<file path="config.mk">
export PLATFORM = ihp-sg13g2
export DESIGN_NAME = spi_reg_bank
export DESIGN_NICKNAME = d
export VERILOG_FILES = /design/src/rtl/spi_reg_bank.sv
export SDC_FILE = /design/constraint.sdc
export NUM_CORES = 1
export LEC_CHECK = 0
export ABC_CLOCK_PERIOD_IN_PS = 3200
export BUFFER_PORTS_ARGS = -buffer_cell sg13g2_buf_2
export CAP_MARGIN = 10
export CELL_PAD_IN_SITES_DETAIL_PLACEMENT = 0
export CELL_PAD_IN_SITES_GLOBAL_PLACEMENT = 1
export CORE_UTILIZATION = 30
export DETAILED_ROUTE_END_ITERATION = 8
export PLACE_DENSITY = 0.61
export SYNTH_ARGS = -nofsm -noshare
export SYNTH_HDL_FRONTEND = slang
export SYNTH_SLANG_ARGS = --single-unit
</file>
<file path="constraint.sdc">
create_clock -name clk -period 3.2 [get_ports clk]
set_input_delay 0.64 -clock clk [delete_from_list [all_inputs] [get_ports clk]]
set_output_delay 0.64 -clock clk [all_outputs]
set_load 0.05 [all_outputs]
</file>
<file path="src/rtl/spi_reg_bank.sv">
`default_nettype none
// ============================================================================
// Module      : spi_reg_bank
// Description : Register bank behind an SPI slave byte interface. The first
//               byte of a frame is a command: bit 7 selects read (1) or
//               write (0), and bits [2:0] give the start address. The
//               following bytes are written to, or read from, consecutive
//               addresses. The address wraps from 7 to 0.
//               Address map: 0..5 are read/write registers, 6 is the live
//               status_in value (read-only), 7 is ID_VALUE (read-only).
// Ports       : clk, rst_n        - clock, async active-low reset
//               ssel              - SPI chip select, active-low
//               byteReceived      - one-clk strobe, receivedData valid
//               receivedData[7:0] - byte shifted in from MOSI
//               dataNeeded        - slave loading next TX byte (observed only)
//               dataToSend[7:0]   - next byte to shift out on MISO
//               status_in[7:0]    - live status, readable at address 6
//               regs_flat[47:0]   - registers 0..5, reg n at [8n+7:8n]
//               wr_pulse          - one-clk pulse after each accepted write
//               wr_addr[2:0]      - address of the last accepted write
// Revision    : 1.0 - initial release
// ============================================================================
module spi_reg_bank #(
   parameter logic [7:0]  ID_VALUE  = 8'hA5,
   parameter logic [47:0] RST_VALUE = 48'h0
) (
   input  logic        clk,
   input  logic        rst_n,
   input  logic        ssel,
   input  logic        byteReceived,
   input  logic [7:0]  receivedData,
   input  logic        dataNeeded,
   output logic [7:0]  dataToSend,
   input  logic [7:0]  status_in,
   output logic [47:0] regs_flat,
   output logic        wr_pulse,
   output logic [2:0]  wr_addr
);

   localparam logic [1:0] c_IDLE  = 2'd0;
   localparam logic [1:0] c_CMD   = 2'd1;
   localparam logic [1:0] c_WDATA = 2'd2;
   localparam logic [1:0] c_RDATA = 2'd3;
   localparam logic [2:0] c_LAST_RW = 3'd5;

   logic [1:0]  r_state;
   logic [1:0]  w_state_next;
   logic [2:0]  r_ptr;
   logic [2:0]  w_ptr_next;
   logic [7:0]  r_dts;
   logic [7:0]  w_dts_next;
   logic [47:0] r_regs;
   logic        r_wr_pulse;
   logic [2:0]  r_wr_addr;
   logic        w_wr_en;
   logic        w_unused;

   // dataNeeded carries no timing information this block needs: dataToSend
   // is already stable one clk after byteReceived.
   assign w_unused = dataNeeded;

   function automatic logic [7:0] read_mux(input logic [2:0]  addr,
                                           input logic [47:0] regs,
                                           input logic [7:0]  status);
      logic [7:0] v;
      case (addr)
         3'd6:    v = status;
         3'd7:    v = ID_VALUE;
         default: v = regs[{addr, 3'b000} +: 8];
      endcase
      return v;
   endfunction

   // ---------------- state register ----------------
   always_ff @(posedge clk or negedge rst_n) begin
      if (!rst_n) r_state <= c_IDLE;
      else        r_state <= w_state_next;
   end

   // ---------------- next-state logic ----------------
   // A deasserted chip select wins over everything, including a byte strobe
   // on the same clk, so an aborted frame never commits a partial byte.
   always_comb begin
      w_state_next = r_state;
      if (ssel) begin
         w_state_next = c_IDLE;
      end else begin
         case (r_state)
            c_IDLE:  w_state_next = c_CMD;
            c_CMD:   if (byteReceived)
                        w_state_next = receivedData[7] ? c_RDATA : c_WDATA;
            default: w_state_next = r_state;
         endcase
      end
   end

   // ---------------- output / datapath logic ----------------
   always_comb begin
      w_ptr_next = r_ptr;
      w_dts_next = r_dts;
      w_wr_en    = 1'b0;
      if (ssel) begin
         w_dts_next = 8'h00;
      end else begin
         case (r_state)
            c_IDLE: w_dts_next = 8'h00;
            c_CMD: begin
               if (byteReceived) begin
                  w_ptr_next = receivedData[2:0];
                  if (receivedData[7])
                     w_dts_next = read_mux(receivedData[2:0], r_regs, status_in);
               end
            end
            c_WDATA: begin
               if (byteReceived) begin
                  w_wr_en    = (r_ptr <= c_LAST_RW);
                  w_ptr_next = r_ptr + 3'd1;
               end
            end
            default: begin
               if (byteReceived) begin
                  w_ptr_next = r_ptr + 3'd1;
                  w_dts_next = read_mux(r_ptr + 3'd1, r_regs, status_in);
               end
            end
         endcase
      end
   end

   always_ff @(posedge clk or negedge rst_n) begin
      if (!rst_n) begin
         r_ptr      <= 3'd0;
         r_dts      <= 8'h00;
         r_regs     <= RST_VALUE;
         r_wr_pulse <= 1'b0;
         r_wr_addr  <= 3'd0;
      end else begin
         r_ptr      <= w_ptr_next;
         r_dts      <= w_dts_next;
         r_wr_pulse <= w_wr_en;
         if (w_wr_en) begin
            r_regs[{r_ptr, 3'b000} +: 8] <= receivedData;
            r_wr_addr                    <= r_ptr;
         end
      end
   end

   assign dataToSend = r_dts;
   assign regs_flat  = r_regs;
   assign wr_pulse   = r_wr_pulse;
   assign wr_addr    = r_wr_addr;

endmodule
`default_nettype wire

</file>
==> results of run 1 <==
[registers in the layout, summed over array words and instances (netlist names)]
register	count
dataToSend	8
r_ptr	3
regs_flat	48
wr_pulse	1
wr_addr	3
r_state	2
[tightest hold or removal path, stage by stage, from the launching register on]
cell	delay, ns
dfrbpq_1	0.17
inv_1	0.04
a21oi_1	0.05
[placed cells by master, fill, tap and decap left out, drive strengths merged, types with 8 or more instances in the layout]
cell,n
mux4,8
a22oi,11
nand3,17
buf,129
nor2,18
mux2,65
nor3,11
a21oi,25
nand2,19
nor2b,14
inv,24
nand2b,15
dfrbpq,65
o21ai,20
[final cells by class]
cell class,instances,area share [%]
Clock buffer,17,9.24
Clock inverter,15,1.01
Inverter,9,0.626
Multi-Input combinational cell,245,38.1
Sequential cell,65,39.3
Timing Repair Buffer,112,11.8
[cell families (layout without fill, tap and decap cells)]
family | count (synthesis) | in the layout | synth area share [%]
AO/OA/AOI/OAI | 63 | 63 | 9.63
AND/OR/NAND/NOR | 109 | 109 | 15.1
flip-flops | 65 | 65 | 49.2
multiplexers | 73 | 73 | 22.9
buffers and inverters | 29 | 153 | 3.14
[power groups by stage]
| stage | clock network [mW] | logic [mW] | registers, mW |
|---|---|---|---|
| 2_1_floorplan | 0 | 0.276 | 1.44 |
| 3_3_place_gp | 0 | 0.565 | 1.32 |
| 3_5_place_dp | 0 | 0.568 | 1.32 |
| 4_1_cts | 1.09 | 0.569 | 1.31 |
| 5_1_grt | 1.13 | 0.605 | 1.32 |
| 6_report | 1.08 | 0.567 | 1.31 |
[routing by layer]
layer   vias up  part of all wire, %  wire (µm)  track usage, %
Metal1     1515                    -          -               -
Metal2     1421                   55       8980            17.6
Metal3       46                   44       7240            10.6
Metal4        0                  1.3        218           0.109
Metal5        -                    0          0               0
[worst max-delay path by stage]
| stage | from | end | slack, ns | cells past startpoint |
|---|---|---|---|---|
| after floorplan | ssel | regs_flat[0]$_DFFE_PN0P_ | 1.58 | 5 |
| after global placement | ssel | regs_flat[4]$_DFFE_PN0P_ | 1.13 | 6 |
| after detailed placement | ssel | regs_flat[7]$_DFFE_PN0P_ | 1.10 | 6 |
| after CTS | ssel | regs_flat[1]$_DFFE_PN0P_ | 1.42 | 6 |
| after global routing | ssel | regs_flat[1]$_DFFE_PN0P_ | 1.35 | 6 |
| final | ssel | regs_flat[7]$_DFFE_PN0P_ | 1.42 | 6 |
[cell usage after synthesis (all sizes together)]
cell    count
buf        20
mux2       65
nor3       11
mux4        8
o21ai      20
a221oi      4
nor4        1
or2         6
a21oi      25
nand3      17
a21o        3
inv         9
nand3b      1
or3         1
and2        6
nand2b     15
dfrbpq     65
a22oi      11
nor2b      14
nor2       18
nand2      19
==> results.txt, run 1 <==
Total gr overflow -> 0
Max-fanout violation count -> 1
VDD IR max -> 4260 µV
Dpl ws -> 1.10 ns
Dpl cell area -> 7280 µm²
Initial DRC count -> 196
CTS resizes -> 0
Die X -> 182 µm
Critical Path AT -> 1.96 ns
Startpoint types -> input port
Pin count of the biggest net entering global routing -> 17
Crit path top cell by count -> nand2b_2
Fin cells -> 463
Synth warn -> 1
Proportion of layout cells with a drive suffix above 1 -> 22.9%
Syn_nets -> 360
Vias in the first global route -> 3,213
Seq cells post-synth -> 65
Core area -> 21,000 µm²
R2r worst-path depth -> 5
Hold Path End -> wr_addr[1]$_DFFE_PN0P_
Core Util, Final -> 38.6%
Clk sink count -> 65
Estimated wirelength of the detail-placed design -> 12,400 µm
Hold buffer count at cts -> 0
Area grow syn2layout -> 25.2%
Vias per cell -> 6.44
Pint -> 2.23 mW
GRT Resource Usage Total -> 6.87%
DRT Pass-1 Iters -> 4
Sequential share of power -> 44.3%
NetSw -> 729 µW
Post-Route Skew -> 0.00357 ns
PwrDens -> 365 nW/µm²
RSZ-0062 raised after global routing -> false
ANT cells -> 0
Max Cap Violations -> 0
Clock power frac -> 36.5%
WP data required -> 3.38 ns
Worst Tran Pin Value -> 0.589 ns
Post-detailed-route DRC marker count -> 0
Placed Cells -> 431
Sequential share of the synthesized area -> 49.2%
Initial antenna violation count -> 0
Synth area leader -> dfrbpq_1
Tapcell Cnt -> 0
CP peak stage delay -> 0.49 ns
Final period util -> 55.6%
Slew headroom -> 76.5%
Total CTS buffers -> 17
Cells after Synth -> 339
Setup TNS -> 0 ns
CTS tree -> built
Status -> complete, but fails checks
Synthesized area -> 6480 µm²
Register area -> 3180 µm²
CP Capture Type -> flop
Clock Tree Root -> buf_8
Switch share -> 24.6%
Worst-path fanout max -> 8
Delay-heaviest family, CP -> simple AND/OR/NAND/NOR gates
Hold Path Cell Cnt -> 2
Comb power frac -> 19.2%
Slew Limit Fails -> 0
Routed len/inst -> 35.5 µm
Maximum root-to-sink buffer count -> 2
Setup bufs post-CTS -> 0
Die area -> 33,100 µm²
Die H -> 182 µm
CP Cell Sequence -> buf_2 > nand2b_2 > nand2b_2 > nand2b_2 > nor3_2 > mux2_1
# rows -> 38
Failing checks -> fanout limit
Crit Reg-Reg Startpoint -> r_ptr[2]$_DFFE_PN0P_
Final hold vios -> 0
Synth top area share -> 49.2%
Min Tclk post-route -> 1.78 ns
Total chip power -> 2.96 mW
Io pins -> 81
Finish-stage setup viols -> 0
Hold Crit Class -> reg -> reg
Main area contributors after synthesis -> dfrbpq_1 (49%), mux2_1 (18%), mux4_1 (4.7%)
Flop-to-flop setup slack -> 1.63 ns
Placer Congestion -> 0.521
Initial Util -> 30.8%
# port buffers -> 79
Worst-path clk slew -> 0.03 ns
LEAKAGE -> 854 nW
Setup CP Type -> in -> reg
Synth Area per Inst -> 19.1 µm²
Routed wire length -> 16,400 µm
Synth cell types -> 27
Hold_sp -> wr_addr[1]$_DFFE_PN0P_
Fmax -> 562 MHz
H-tree levels -> 4
Multi-input gate area -> 3090 µm²
Nets -> 471
RR Endpoint -> regs_flat[7]$_DFFE_PN0P_
Minimum hold slack -> 0.295 ns
Worst-Skew Late Latency -> 0.30 ns
Final Instance Area -> 8110 µm²
CP max-delay cell -> nor3_2
First-pass GRT wire length -> 24,600 µm
ANT nets after route -> 0
Critical path buffers and inverters -> 1
Via count -> 2,982
Fill cells -> 1,349
Worst setup margin -> 1.42 ns
No activity file was read; power rests on OpenSTA's default activity.
==> run 2, diff against run 1 <==
- ABC_CLOCK_PERIOD_IN_PS: 3200 -> 1700
- clock period: 3.2 -> 1.7 ns (I/O delays scaled with it)
==> results.txt, run 2 (synthesized netlist as in run 1, its figures left out) <==
PwrDens -> 669 nW/µm²
Worst-Skew Late Latency -> 0.30 ns
Worst setup margin -> 0.388 ns
H-tree levels -> 4
Initial antenna violation count -> 0
Estimated wirelength of the detail-placed design -> 12,700 µm
Post-detailed-route DRC marker count -> 0
WP data required -> 1.87 ns
First-pass GRT wire length -> 24,400 µm
Sequential share of power -> 44.3%
Io pins -> 81
Area grow syn2layout -> 28.2%
R2r worst-path depth -> 6
Proportion of layout cells with a drive suffix above 1 -> 23.0%
Comb power frac -> 19.5%
Leading cell type in the layout, fill and taps excluded -> buf_2
Tapcell Cnt -> 0
CTS tree -> built
Pint -> 4.20 mW
Crit Reg-Reg Startpoint -> r_state[1]$_DFFE_PN0P_
Hold Path Cell Cnt -> 2
Total gr overflow -> 0
CP Cell Sequence -> nand2b_2 > nand2b_2 > nand2b_2 > nor3_2 > buf_1 > mux2_1
DRT Pass-1 Iters -> 4
Die H -> 182 µm
Dpl cell area -> 7470 µm²
Dpl ws -> 0.139 ns
Worst-path clk slew -> 0.03 ns
Total chip power -> 5.56 mW
Maximum root-to-sink buffer count -> 2
RSZ-0062 raised after global routing -> false
Core area -> 21,000 µm²
Worst Tran Pin Value -> 0.362 ns
Clock Tree Root -> buf_8
Placed Cells -> 454
CP Capture Type -> flop
# rows -> 38
Min Tclk post-route -> 1.31 ns
GRT Resource Usage Total -> 6.82%
Hold_sp -> ssel
Flop-to-flop setup slack -> 0.39 ns
Pin count of the biggest net entering global routing -> 17
Status -> complete, but fails checks
Max Cap Violations -> 0
CP peak stage delay -> 0.25 ns
ANT nets after route -> 0
Routed len/inst -> 33.2 µm
Hold buffer count at cts -> 0
RR Endpoint -> regs_flat[2]$_DFFE_PN0P_
Max-fanout violation count -> 1
Fmax -> 762 MHz
Finish-stage setup viols -> 0
Setup bufs post-CTS -> 0
Max reg flops -> 48
Vias per cell -> 6.10
Final Instance Area -> 8300 µm²
Initial DRC count -> 118
Worst-path fanout max -> 7
ANT cells -> 0
Via count -> 2,964
Slew headroom -> 85.6%
LEAKAGE -> 847 nW
Hold Path End -> r_state[0]$_DFFE_PN0P_
Die X -> 182 µm
CP max-delay cell -> dfrbpq_1
Placer Congestion -> 0.519
Minimum hold slack -> 0.201 ns
Switch share -> 24.4%
NetSw -> 1.35 mW
Total CTS buffers -> 17
Crit path top cell by count -> nand2b_2
Initial Util -> 30.8%
Core Util, Final -> 39.5%
Setup CP Type -> reg -> reg
Critical Path AT -> 1.49 ns
Post-Route Skew -> 0.0115 ns
Final hold vios -> 0
Clock power frac -> 36.2%
# port buffers -> 79
Nets -> 494
Slew Limit Fails -> 0
Commonest non-fill, non-tap cells in the layout -> buf_2 (84), mux2_1 (65), dfrbpq_1 (65), buf_1 (50), a21oi_1 (25)
Failing checks -> fanout limit
Hold Crit Class -> in -> reg
Final period util -> 77.2%
Routed wire length -> 16,100 µm
Setup TNS -> 0 ns
Fin cells -> 486
VDD IR max -> 10,300 µV
Startpoint types -> flop
CTS resizes -> 0
Die area -> 33,100 µm²
Clk sink count -> 65
Vias in the first global route -> 3,276
[run 2: cell count changes in the layout (fill, tap and decap cells not counted), sizes merged]
cell	previous run	this run
buf	129	152
[run 2: how the worst max path moves through the flow]
| stage | start | endpoint | slack, ns | cells after the start |
|---|---|---|---|---|
| 2_1_floorplan | ssel | regs_flat[0]$_DFFE_PN0P_ | 0.38 | 5 |
| 5_1_grt | r_state[1]$_DFFE_PN0P_ | regs_flat[4]$_DFFE_PN0P_ | 0.27 | 6 |
| 6_report | r_state[1]$_DFFE_PN0P_ | regs_flat[2]$_DFFE_PN0P_ | 0.39 | 6 |
| 3_5_place_dp | ssel | regs_flat[2]$_DFFE_PN0P_ | 0.14 | 7 |
| 4_1_cts | r_state[1]$_DFFE_PN0P_ | regs_flat[2]$_DFFE_PN0P_ | 0.35 | 6 |
| 3_3_place_gp | ssel | regs_flat[2]$_DFFE_PN0P_ | 0.13 | 7 |
[run 2: power groups by stage]
stage | Combinational (mW) | Clock [mW] | Sequential, mW
after floorplan | 0.519 | 0 | 2.70
after global placement | 1.08 | 0 | 2.48
after detailed placement | 1.09 | 0 | 2.49
after CTS | 1.09 | 2.04 | 2.47
after global routing | 1.16 | 2.11 | 2.49
final | 1.08 | 2.01 | 2.46
[run 2: area by class of cell]
type / count / area, µm²
Inverter: 9 / 50.8
Clock inverter: 15 / 81.6
Fill cell: 1325 / 12700
Multi-Input combinational cell: 245 / 3090
Sequential cell: 65 / 3180
Timing Repair Buffer: 135 / 1150
Clock buffer: 17 / 749
[run 2: metal layers]
| layer | GRT usage (%) | wire, µm | share of wire, % |
|---|---|---|---|
| Metal5 | 0 | 0 | 0 |
| Metal4 | 0 | 153 | 0.95 |
| Metal3 | 11.0 | 7330 | 45 |
| Metal2 | 16.9 | 8640 | 54 |
[run 2: worst max-delay path: cells and delay by family (launching register included)]
family,cells,cell delay (ns)
simple gates,4,0.58
flops,1,0.25
buf+inv,1,0.18
mux,1,0.18
